--- src/rtl/regfile_pkg.sv ---
// Shared widths and requester indices for the register-file writeback path.
// Imported by the arbiter top and by anything that drives its requesters.
package regfile_pkg;

    localparam int AW   = 5;
    localparam int DW   = 32;
    localparam int NREG = 2 ** AW;

    localparam int REQ_ALU  = 0;
    localparam int REQ_LOAD = 1;
    localparam int REQ_DBG  = 2;

    typedef logic [AW-1:0] addr_t;
    typedef logic [DW-1:0] data_t;

endpackage

--- src/rtl/rr_arbiter.sv ---
// Round-robin picker: first valid requester at or after ptr_i, wrapping.
// Purely combinational; the caller owns the pointer register.
module rr_arbiter #(
    parameter int NREQ = 3,
    parameter int PW   = (NREQ > 1) ? $clog2(NREQ) : 1
) (
    input  logic [NREQ-1:0] valid_i,
    input  logic [PW-1:0]   ptr_i,
    output logic [NREQ-1:0] grant_o,
    output logic [PW-1:0]   idx_o,
    output logic            any_o
);

    always_comb begin
        int  c;
        logic found;
        grant_o = '0;
        idx_o   = '0;
        found   = 1'b0;
        c       = 0;
        for (int k = 0; k < NREQ; k++) begin
            c = int'(ptr_i) + k;
            if (c >= NREQ) c = c - NREQ;
            if (!found && valid_i[c]) begin
                found      = 1'b1;
                grant_o[c] = 1'b1;
                idx_o      = PW'(c);
            end
        end
        any_o = found;
    end

endmodule

--- src/rtl/regfile_wb_arbiter.sv ---
// Write-port controller for the 32x32 register file: round-robin
// writeback arbitration plus a destination busy scoreboard for decode.
module regfile_wb_arbiter
    import regfile_pkg::*;
#(
    parameter int NREQ = 3
) (
    input  logic              clk,
    input  logic              res,
    input  logic [NREQ-1:0]   req_valid,
    input  logic [NREQ*AW-1:0] req_addr,
    input  logic [NREQ*DW-1:0] req_data,
    output logic [NREQ-1:0]   req_ready,
    output logic              wen,
    output logic [AW-1:0]     wadd,
    output logic [DW-1:0]     wdi,
    input  logic              claim_valid,
    input  logic [AW-1:0]     claim_addr,
    output logic              claim_ready,
    input  logic [AW-1:0]     rd_addr1,
    input  logic [AW-1:0]     rd_addr2,
    output logic              rd_stall,
    output logic              wb_orphan
);

    localparam int PW = (NREQ > 1) ? $clog2(NREQ) : 1;

    logic [NREQ-1:0] gnt;
    logic [PW-1:0]   gnt_idx;
    logic            gnt_any;

    logic            wen_q, wen_d;
    addr_t           wadd_q, wadd_d;
    data_t           wdi_q, wdi_d;
    logic [PW-1:0]   rr_q, rr_d;
    logic [NREG-1:0] busy_q, busy_d;
    logic            orphan_q, orphan_d;

    rr_arbiter #(
        .NREQ (NREQ),
        .PW   (PW)
    ) u_arb (
        .valid_i (req_valid),
        .ptr_i   (rr_q),
        .grant_o (gnt),
        .idx_o   (gnt_idx),
        .any_o   (gnt_any)
    );

    assign req_ready   = res ? '0 : gnt;
    assign claim_ready = ~res & claim_valid & ~busy_q[claim_addr];
    assign rd_stall    = busy_q[rd_addr1] | busy_q[rd_addr2];

    assign wen       = wen_q;
    assign wadd      = wadd_q;
    assign wdi       = wdi_q;
    assign wb_orphan = orphan_q;

    always_comb begin
        wen_d    = gnt_any;
        wadd_d   = wadd_q;
        wdi_d    = wdi_q;
        rr_d     = rr_q;
        busy_d   = busy_q;
        orphan_d = wen_q & ~busy_q[wadd_q];
        if (gnt_any) begin
            wadd_d = req_addr[int'(gnt_idx)*AW +: AW];
            wdi_d  = req_data[int'(gnt_idx)*DW +: DW];
            rr_d   = (gnt_idx == PW'(NREQ - 1)) ? '0 : gnt_idx + PW'(1);
        end
        // Clear before set so a same-edge claim keeps the register busy.
        if (wen_q) busy_d[wadd_q] = 1'b0;
        if (claim_ready) busy_d[claim_addr] = 1'b1;
    end

    always_ff @(posedge clk) begin
        if (res) begin
            wen_q    <= 1'b0;
            wadd_q   <= '0;
            wdi_q    <= '0;
            rr_q     <= '0;
            busy_q   <= '0;
            orphan_q <= 1'b0;
        end else begin
            wen_q    <= wen_d;
            wadd_q   <= wadd_d;
            wdi_q    <= wdi_d;
            rr_q     <= rr_d;
            busy_q   <= busy_d;
            orphan_q <= orphan_d;
        end
    end

endmodule

--- config.mk ---
export PLATFORM = ihp-sg13g2
export DESIGN_NAME = regfile_wb_arbiter
export DESIGN_NICKNAME = d
export VERILOG_FILES = /design/src/rtl/regfile_pkg.sv /design/src/rtl/rr_arbiter.sv /design/src/rtl/regfile_wb_arbiter.sv
export SDC_FILE = /design/constraint.sdc
export NUM_CORES = 1
export LEC_CHECK = 0
export BUFFER_PORTS_ARGS = -buffer_cell sg13g2_buf_2
export CAP_MARGIN = 20
export CORE_ASPECT_RATIO = 0.7
export CORE_MARGIN = 20
export CORE_UTILIZATION = 40
export CTS_CLUSTER_SIZE = 7
export DETAILED_ROUTE_END_ITERATION = 8
export PLACE_DENSITY = 0.61
export SKIP_LAST_GASP = 1
export SLEW_MARGIN = 30
export SYNTH_ARGS = -nofsm -noshare
export SYNTH_HDL_FRONTEND = slang
export SYNTH_SLANG_ARGS = --single-unit
export TNS_END_PERCENT = 1
--- constraint.sdc ---
create_clock -name clk -period 3.7 [get_ports clk]
set_clock_uncertainty 0.2 [all_clocks]
set_input_delay 0.185 -clock clk [delete_from_list [all_inputs] [get_ports clk]]
set_output_delay 0.185 -clock clk [all_outputs]
set_load 0.1 [all_outputs]
==> results.txt, run 1 <==
The switching power came out at 0.574 mW. The largest net degree at the start of global routing came out at 17. The final reports fail on max-fanout violations. The number of maximum-capacitance violations is 0.

The number of port buffers is 175. The die covers 0.0359 mm^2. The most common cell after layout, fill and taps aside is sg13g2_buf_2. The post-synthesis sequential area ratio is 40.3%. The flow ran to the end, but the final reports show violations. The cell row count came out at 32.

The number of buffers created by CTS came out at 17. The area growth from synthesis to layout is 45.1%. The number of distinct library cells after synthesis came out at 29. The initial antenna violation count is 0. The layout net count is 1009.

The share of total power dissipated in sequential elements is 44.7%. The worst-case IR drop observed on VDD is 5230 uV. The cell area that synthesis handed to floorplanning was 0.00887 mm^2. For the worst setup path, the data arrival time is 2210 ps. The via count of the first global-routing pass came to 5528. The worst slack on hold paths came out at 16.6 ps.

The CTS tree is built. The top fanout value on the critical path came out at 8. The post-route standard cell area excluding fillers came out at 0.0129 mm^2.

The endpoint kind of the worst setup timing path is a register. The initial cell density of the core is 41.3%. The post-route fraction of the period consumed by the critical path came out at 60.3%. The placed standard-cell area came out at 0.0108 mm^2. Across all layers, the routed design uses 5266 vias.

The number of design-rule violations left by the first detailed-router iteration came out at 277. The flow inserted 0 tap cells. The global routing usage summed across all routing layers is 10.2%. The internal portion of the total power is 1.97 mW. The count of mapped cells out of synthesis is 546.

Using the TritonRoute via totals, the vias-per-cell ratio works out to 5.97. The count of hold buffers inserted by post-cts repair is 78. After synthesis the netlist holds a flip-flop and latch count of 73. Gates resized during post-CTS repair numbered 0.

The TritonCTS sink count is 73. The analysis attributes to cell leakage a power of 632 nW. In this run the number of H-tree levels came out at 4. The number of top-level pins came out at 176. The clock transition time at the flip-flop clock pins of the worst setup and hold paths is 30 ps. The number of hold-slack violations in the final timing report came out at 0. The overall die height came out at 165 um. The worst hold path belongs to the class input pin to register. The tightest slew margin relative to the limit is 78.8%. Summed over all failing endpoints, the final setup total negative slack is 0 ps. Before antenna repair, the detailed router went through 4 iterations. The total power divided by cell area is 198 mW/mm^2. The tree is rooted in a sg13g2_buf_8. The per-instance average area after synthesis is 16.2 um^2. The core footprint came out at 0.0215 mm^2. In this run the deepest clock path goes through 2 buffers. The number of antenna-violating nets in the routed design is 0. Setup violations remaining at the end of the flow were counted as 0. Setup repair after global routing left no endpoint under its margin. The global route total overflow came out at 0. The detailed-placement wirelength estimate came out at 20600 um. The final weighted congestion in routability-driven placement came out at 0.578. 0 antenna diodes ended up in the layout. The later pin in the worst-skew pair is clocked with a latency of 300 ps. The share of total power dissipated in combinational logic is 18.4%. The net switching fraction of the power came out at 22.5%.

The post-route netlist has 21.9% of its cells at a drive strength greater than 1. The final max-slew violation count is 0. The number of max-fanout violations in the final report is 1. Of the total power, the clock network draws 36.8%.

The worst setup path is launched from an input pin. The width of the chip is 218 um. The critical path in this run is classified as input pin to register.

OpenSTA, run right after detailed placement, puts the worst setup slack at 1580 ps. In this run the post-CTS setup repair buffer count came out at 0. The final routed wire length divided by cell count came out at 30.2 um. The number of remaining DRC errors is 0. The top cell types in the final layout, fill and taps aside, are sg13g2_buf_2, sg13g2_dlygate4sd3_1, sg13g2_o21ai_1. The prevailing post-synth register cell is sg13g2_dfrbpq_1. The final period demand of the worst path is 2230 ps. The transition time at the pin with the least slew margin is 531 ps.

For this run, the top clock speed supported by timing is 448 MHz. The total wire length is 26700 um. The worst path meets setup with 1470 ps of slack. At the worst endpoint, the required time is 3680 ps.

The yosys synthesis warning count is 1. The first global-routing pass estimated 40800 um of wire.
## flip-flops by register name, indices dropped and copies added (netlist names)
signal,count
busy_q,32
wdi,32
wadd,5
rr_q,2
wb_orphan,1
wen,1
## per-layer routing
| metal | track usage [%] | wire [um] | share of wire, % |
|---|---|---|---|
| Metal2 | 26.7 | 14500 | 54 |
| Metal5 | 0 | 1 | 0.0038 |
| Metal3 | 15.4 | 11400 | 43 |
| Metal4 | 0.127 | 764 | 2.9 |
## layout make-up
cell class                 count  area, um^2
inverter                       7        38.1
clock buffer                  17         749
timing repair buffer         296        3170
fill                        1151        8610
sequential                    73        3580
clock inverter                 7        38.1
tie                           73         530
multi-input combinational    409        4760
## cells in the mapped netlist, types with 11 or more instances
cell type	count	area, um^2
sg13g2_mux4_1	28	1070
sg13g2_a221oi_1	38	552
sg13g2_o21ai_1	77	699
sg13g2_and2_1	38	345
sg13g2_nor2_1	13	94.3
sg13g2_a21oi_1	47	426
sg13g2_dfrbpq_1	73	3580
sg13g2_buf_1	41	298
sg13g2_nand2b_1	12	109
sg13g2_nor2b_1	48	435
sg13g2_nand3_1	11	99.8
sg13g2_nand2_1	55	399
## final timing paths
kind | cells after the start | slack [ps] | end | startpoint
max | 11 | 1470 | wdi[30]$_SDFFE_PP0P_ | req_valid[1]
min | 3 | 20 | busy_q[20]$_SDFF_PP0_ | claim_addr[2]
max reg2reg | 9 | 1530 | wdi[30]$_SDFFE_PP0P_ | rr_q[1]$_SDFFE_PP0P_
min reg2reg | 2 | 150 | rr_q[0]$_SDFFE_PP0P_ | rr_q[0]$_SDFFE_PP0P_
## worst max-delay path, stage by stage
cell	delay [ps]
sg13g2_dlygate4sd3_1	370
sg13g2_buf_2	100
sg13g2_nor2_1	60
sg13g2_o21ai_1	70
sg13g2_nor2b_1	210
sg13g2_buf_1	230
sg13g2_buf_1	170
sg13g2_buf_1	190
sg13g2_a221oi_1	130
sg13g2_a21oi_1	100
sg13g2_dlygate4sd3_1	390
## per-stage QoR
stage,total power [mW],std cells,util [%]
finish,2.54,882,59.9
global route,2.62,882,59.9
CTS,2.55,882,59.9
detailed placement,1.55,780,50.3
global placement,1.54,780,50.3
floorplan,1.43,618,-
## logic make-up (layout without fill, tap and decap cells)
kind of cell | Yosys count | after routing | synth area share [%]
and+or+nand+nor | 205 | 205 | 20.3
DFF | 73 | 73 | 40.3
other | 1 | 73 | 0.0818
buffers and inverters | 63 | 327 | 5.89
AOI/OAI and AO/OA | 167 | 167 | 19.6
muxes | 37 | 37 | 13.9
## power groups by stage
stage               registers (mW)  logic (mW)  clock network (mW)
finish                        1.14       0.469               0.937
global placement              1.15       0.396                   0
global route                  1.14       0.496               0.985
floorplan                     1.25       0.180                   0
CTS                           1.14       0.464               0.947
detailed placement            1.15       0.399                   0
Power figures use the tool's default switching activity.
==> run 2, diff against run 1 <==
- ABC_AREA: default -> 1
- PLACE_DENSITY: 0.61 -> 0.59
- clock period: 3.7 -> 2.2 ns (I/O delays scaled with it)
==> results.txt, run 2 <==
The category of the worst setup path launch point is an input pin. Setup repair after global routing could not meet its margin everywhere. The detailed-placement wirelength estimate is 25800 um.

The flow ran to the end, but the final reports show violations. The number of hold-slack violations in the final timing report came to 0. The maximum clock path buffer count came out at 2.

The routed via count divided by cell count is 5.76. Clock-pin slew was measured on the worst setup and hold paths at 30 ps. The global routing usage summed across all routing layers came out at 11.2%. The slowest stage of the critical path is the sg13g2_dlygate4sd3_1 cell. The kind of cell with the highest combined delay along the critical path is buffers and inverters. In this run the worst hold path is classified as input pin to register.

The yosys synthesis warning count is 1. The cell sitting at the root of the clock tree is a sg13g2_buf_8. Post-CTS repair changed the size of 0 cells.

For this block, the via count after detailed routing is 7256. After synthesis, the cell types taking the most area are sg13g2_dfrbpq_1, sg13g2_nand3_1, sg13g2_a21oi_1. The depth of the CTS H-tree came out at 4. The clock net in this run drives a total of 73 sinks. Ranked by instance count, the synthesized netlist is headed by sg13g2_nand3_1, sg13g2_a21oi_1, sg13g2_o21ai_1, sg13g2_inv_1, sg13g2_dfrbpq_1.

After synthesis the netlist holds a flip-flop and latch count of 73. The final period demand of the worst path came out at 2130 ps. The initial antenna violation count came to 0.

The layout net count came out at 1387. The checks that failed: max-fanout violations. At the later pin of the worst-skew pair, clock insertion delay measures 300 ps.

The maximum vdd ir drop is 8860 uV. The layout-stage area growth over the synthesis result is 46.7%. The number of endpoints failing setup at the final stage came out at 0. The floorplan step set the die width to 232 um.

Clock tree synthesis inserted a total of 17 buffers. After floorplanning, the core was divided into 34 placement rows. The number of max-fanout violations in the final report is 1. The buffers plus inverters on the worst setup path came out at 6. The number of design-rule violations left by the first detailed-router iteration came out at 387. The critical path arrival came out at 2100 ps. The number of maximum-capacitance violations is 0. The library cell used most frequently in the layout, excluding fill and tap cells, is sg13g2_buf_2. The delay contributed by the slowest stage of the critical path came out at 370 ps.

The final max-slew violation count came out at 0. The endpoint kind of the worst setup timing path is a register. The sum of negative setup slack is 0 ps.

The post-synthesis sequential area ratio came out at 34.7%. The worst setup path is of the input pin to register kind. The via count of the first global-routing pass came out at 7445.

The number of distinct library cells after synthesis came out at 28. The largest net degree at the start of global routing is 17. In the routed design, unresolved DRC markers number 0.

The overall die height came out at 174 um. The critical path goes through dlygate4sd3_1 > buf_2 > inv_1 > nand3_1 > a21oi_1 > nor3_2 > buf_4 > buf_1 > nand3_1 > a21oi_1 > dlygate4sd3_1. For this design the static power due to leakage is 695 nW.

The top cell types in the final layout, fill and taps aside, are sg13g2_buf_2, sg13g2_nand3_1, sg13g2_dlygate4sd3_1. The worst setup slack after layout came out at 72.4 ps. The slack of the worst reg-to-reg path came out at 100 ps. The worst path uses 96.7% of the clock period.

The setup slack at placement is 287 ps. The launching instance or port of the critical path is claim_addr[2]. The core footprint is 0.0246 mm^2. In this run the critical register-to-register path is launched from rr_q[1]$_SDFFE_PP0P_.

In this run the most critical hold path is launched from claim_valid. TritonCTS built the clock tree. For this run the aggregate overflow at the end of global routing stands at 0. Of all nets on the critical path, the largest fanout is 8. The first-pass GRT wire length came out at 51900 um. The fraction of layout instances using a drive strength above 1 is 17.5%. The area share of the largest cell type after synthesis is 34.7%. The first-pass iteration count of the detailed router is 4. The floorplan die area came out at 0.0405 mm^2. The count of mapped cells out of synthesis came out at 839.

For this configuration, the core starts out at a cell density of 41.9%. The final weighted congestion in routability-driven placement came out at 0.564. The prevailing post-synth register cell is sg13g2_dfrbpq_1. The cell area after technology mapping came out at 0.0103 mm^2.

The final core utilization came out at 61.5%. The total power divided by cell area came out at 519 mW/mm^2. In the post-synthesis netlist, the cell with the most instances is sg13g2_nand3_1.

The count of inserted antenna diode cells came out at 0. The number of top-level pins is 176. The final routed wire length divided by cell count came out at 26.9 um.

The top achievable clock speed came out at 470 MHz. The number of tap cells added at floorplan came out at 0. The required time reported for the critical path endpoint is 2180 ps.

Summed over all layers, the routed wires come to 33900 um. The number of antenna-violating nets in the routed design came out at 0. In this run the tightest slew margin relative to its limit is 82.6%. sg13g2_dfrbpq_1 takes more of the synthesized area than any other cell. At the pin with the least slew margin, the transition time is 437 ps.

In this run the mean area of a mapped cell was 12.3 um^2. The total chip power came out at 7.86 mW. The number of port buffers came out at 175.
run 2: final cells by class:
cell class                 instances  area, um^2
clock buffer                      17         749
clock inverter                     7        38.1
fill                            1371        9470
inverter                          88         508
multi-input combinational        616        5530
sequential                        73        3580
tie                               73         530
timing repair buffer             386        4210
run 2: timing repair:
item	4_1_cts	5_1_grt
endpoints found under the hold margin	63	0
setup buffers	0	1
endpoints found under the setup margin	0	4
hold buffers	116	0
run 2: tightest hold or removal path: stages:
cell and delay [ps]:
sg13g2_buf_2 60, sg13g2_nand2_1 50, sg13g2_nor3_2 60, sg13g2_buf_1 120, sg13g2_nand3_1 60, sg13g2_a21oi_1 50
run 2: path summary, 6_finish.rpt:
| path | end | cells past startpoint |
|---|---|---|
| min | busy_q[12]$_SDFF_PP0_ | 6 |
| max | busy_q[28]$_SDFF_PP0_ | 11 |
| min reg2reg | wdi[16]$_SDFFE_PP0P_ | 2 |
| max reg2reg | wadd[4]$_SDFFE_PP0P_ | 14 |
run 2: power by group:
part / internal (mW) / switching [mW]
clock: 1.10 / 0.466
combinational: 1.14 / 2.77
sequential: 2.25 / 0.145
run 2: layer usage:
metal	part of all wire, %	global-route usage [%]	wire (um)	vias up
Metal1	-	-	-	3704
Metal2	48	25.9	16300	3261
Metal3	46	18.5	15600	275
Metal4	5.0	0.775	1680	16
Metal5	0.90	0.330	306	-
run 2: cells by family (layout without fill, tap and decap cells):
family          count (synthesis)  count (layout)  share of synthesized area (%)
compound gates                253             253                           23.2
xor+xnor                        1               1                          0.141
buf+inv                       149             498                           11.7
flops                          73              73                           34.7
mux                             1               1                          0.176
other cells                     1              73                         0.0703
simple gates                  361             361                           30.0
run 2: per-stage QoR:
step | std cells | instance area [um^2] | hold WS (ps)
2_1_floorplan | 911 | 10800 | 99.2
3_3_place_gp | 1119 | 12400 | 98.0
3_5_place_dp | 1119 | 12400 | 104
4_1_cts | 1259 | 15100 | 24.0
5_1_grt | 1260 | 15100 | 33.0
6_report | 1260 | 15100 | 38.4
==> run 3, diff against run 2 <==
- CTS_BUF_LIST: default -> sg13g2_buf_4
==> results.txt, run 3 (same netlist as run 2, synthesis figures left out) <==
The count of cells in the finished layout, fillers not included, comes to 1261. Cells with a size suffix above 1 make up 17.8% of the layout. The floorplan die area is 0.0405 mm^2. The core footprint is 0.0246 mm^2. The most common cell after layout, fill and taps aside is sg13g2_buf_2. The run finished, with violations left. The source of the worst register-to-register timing path is rr_q[0]$_SDFFE_PP0P_. The congestion estimate from routability-driven global placement came to 0.564.

In this run the power density over the cells is 473 mW/mm^2. The final max-slew violation count was 0. The detailed-placement wirelength estimate came out at 25800 um. TritonCTS built the clock tree. The required time reported for the critical path endpoint is 2160 ps. Summing internal, switching and leakage power gives 6.93 mW. The top fanout value on the critical path came out at 8. The delay contributed by the slowest stage of the critical path came out at 370 ps. The cell at the root of the clock tree is sg13g2_buf_4. The final core utilization came out at 59.5%. The critical path is of the register to register type.

The cell with the biggest individual delay on the critical path is sg13g2_dlygate4sd3_1. The initial cell density of the core came out at 41.9%. The number of top-level pins came out at 176. The layout net count came out at 1388. The worst setup slack after layout is 132 ps. The top achievable clock speed came out at 484 MHz. The cell row count came out at 34.

Counting the fill cells in the layout gives 1410. The first detailed-routing pass took 5 iterations. In this run the critical register-to-register path is captured at wadd[4]$_SDFFE_PP0P_.

The routed via count came out at 7274. For this block, wires on Metal2 add up to 16200 um. The number of antenna-violating nets in the routed design is 0. The initial antenna violation count is 0.

After detailed routing, the Metal4 layer carries 1910 um of wire. The setup slack at placement is 287 ps. The checks that failed: max-fanout violations. The final period demand of the worst path is 2070 ps.

The number of remaining DRC errors is 0. The startpoint identified for the worst hold timing path is claim_valid. The number of design-rule violations left by the first detailed-router iteration came out at 391. The number of endpoints failing setup at the final stage came out at 0.

The via count of the first global-routing pass came out at 7419. Summed over all cells, the static leakage comes to 709 nW. In the final timing run, aggregate negative setup slack is 0 ps. The clock transition time at the flip-flop clock pins of the worst setup and hold paths came out at 50 ps. The overall die height is 174 um. The post-route fraction of the period consumed by the critical path came out at 94.0%. After detailed routing, the average wire length per cell comes to 26.9 um.

The number of maximum-capacitance violations is 0. For the worst setup path, the data arrival time is 2030 ps. The Metal3 routed wirelength is 15500 um. The worst setup path is captured at a register.

The number of max-fanout violations in the final report is 1. The depth of the CTS H-tree came out at 4. The first-pass GRT wire length is 51700 um. The number of tap cells added at floorplan came out at 0. The width of the chip is 232 um. The slack of the worst reg-to-reg path is 130 ps. The min-delay analysis places its worst path in the category input pin to register. The layout-stage area growth over the synthesis result is 41.9%. For the worst-skew pair, the clock arrives at the later sink with an insertion delay of 290 ps. Counting tap cells, the placed design contains a total of 1119 instances. The number of cells on the worst reg-to-reg path came out at 12.

The count of inserted antenna diode cells is 0. The clock passes through at most 2 buffers. Port buffering added 175 buffers. STA classifies the critical path startpoint as a register.

Summed over all layers, the routed wires come to 34000 um. The library cells used most frequently in the layout, excluding fill and tap cells, are sg13g2_buf_2, sg13g2_nand3_1, sg13g2_dlygate4sd3_1. In the routed layout, each cell is associated on average with a via count of 5.77. Traced cell by cell, the critical path runs through xnor2_1 > nand2_2 > nand3_1 > nor3_2 > nor3_2 > buf_2 > inv_8 > buf_1 > nand2b_1 > nand3_1 > dlygate4sd3_1 > a21oi_1.

The tightest slew margin relative to the limit came out at 82.9%. The global route total overflow came out at 0. The maximum vdd ir drop is 7630 uV.

The number of hold-slack violations in the final timing report came to 0. The path with the worst hold slack has its endpoint at busy_q[12]$_SDFF_PP0_. The instance count along the most critical hold path is 6. For the pin with the worst max-slew slack, the measured transition is 429 ps. The clock net in this run drives a total of 73 sinks. The number of buffers created by CTS is 17. The global routing usage summed across all routing layers is 11.1%.

Entering global routing, the biggest net connects 17 pins.
-- run 3: cell count changes in the layout (fill, tap and decap cells not counted), moves of 2 or more --
cell | before | now
sg13g2_nor2_2 | 0 | 2
sg13g2_buf_4 | 2 | 21
sg13g2_buf_16 | 16 | 0
sg13g2_nor2_1 | 54 | 52
sg13g2_buf_8 | 2 | 0
sg13g2_buf_1 | 88 | 91
sg13g2_dlygate4sd3_1 | 116 | 114
-- run 3: how the worst max path moves through the flow --
stage | slack [ps] | cells after the start | start | endpoint
floorplan | 260 | 10 | rr_q[0]$_SDFFE_PP0P_ | req_ready[0]
global placement | 310 | 11 | rr_q[1]$_SDFFE_PP0P_ | wdi[29]$_SDFFE_PP0P_
detailed placement | 290 | 11 | rr_q[1]$_SDFFE_PP0P_ | wdi[29]$_SDFFE_PP0P_
CTS | 80 | 9 | rr_q[1]$_SDFFE_PP0P_ | req_ready[0]
global route | -20 | 13 | rr_q[0]$_SDFFE_PP0P_ | wadd[4]$_SDFFE_PP0P_
finish | 130 | 12 | rr_q[0]$_SDFFE_PP0P_ | wadd[4]$_SDFFE_PP0P_
-- run 3: what timing repair did --
| action | CTS | global route |
|---|---|---|
| setup endpoints to repair | 0 | 3 |
| hold buffers | 114 | 0 |
| gates resized for setup | 0 | 6 |
| setup buffers | 0 | 4 |
| endpoints found under the hold margin | 59 | 0 |
-- run 3: metrics by stage --
| stage | hold slack (ps) | cell area [um^2] |
|---|---|---|
| after detailed placement | 104 | 12400 |
| final | 46.0 | 14600 |
| after floorplan | 99.2 | 10800 |
| after global placement | 98.0 | 12400 |
| after global routing | 31.1 | 14600 |
| after CTS | 29.1 | 14600 |
-- run 3: metal layers --
| metal | vias to the layer above | share of wire [%] | global-route usage (%) |
|---|---|---|---|
| Metal5 | - | 0.92 | 0.330 |
| Metal4 | 15 | 5.6 | 0.765 |
| Metal3 | 304 | 46 | 18.4 |
| Metal2 | 3254 | 48 | 25.8 |
| Metal1 | 3701 | - | - |
-- run 3: critical path, delay by kind of cell (launching register included) --
family          cells  cell delay (ps)
xor+xnor            1              150
compound gates      1               50
buf+inv             4              700
simple gates        6              630
flops               1              220
-- run 3: where the power goes --
group	switching, mW	internal, mW
logic	2.78	1.14
registers	0.147	2.24
clock network	0.321	0.291
total	3.25	3.68
-- run 3: final cells by class --
class | instances | area, um^2 | area share [%]
multi-input cells | 616 | 5550 | 37.9
inverters | 88 | 508 | 3.47
repair buffers | 387 | 4190 | 28.6
tie cells | 73 | 530 | 3.62
clock inverters | 7 | 38.1 | 0.260
clock buffers | 17 | 247 | 1.69
flip-flops and latches | 73 | 3580 | 24.4
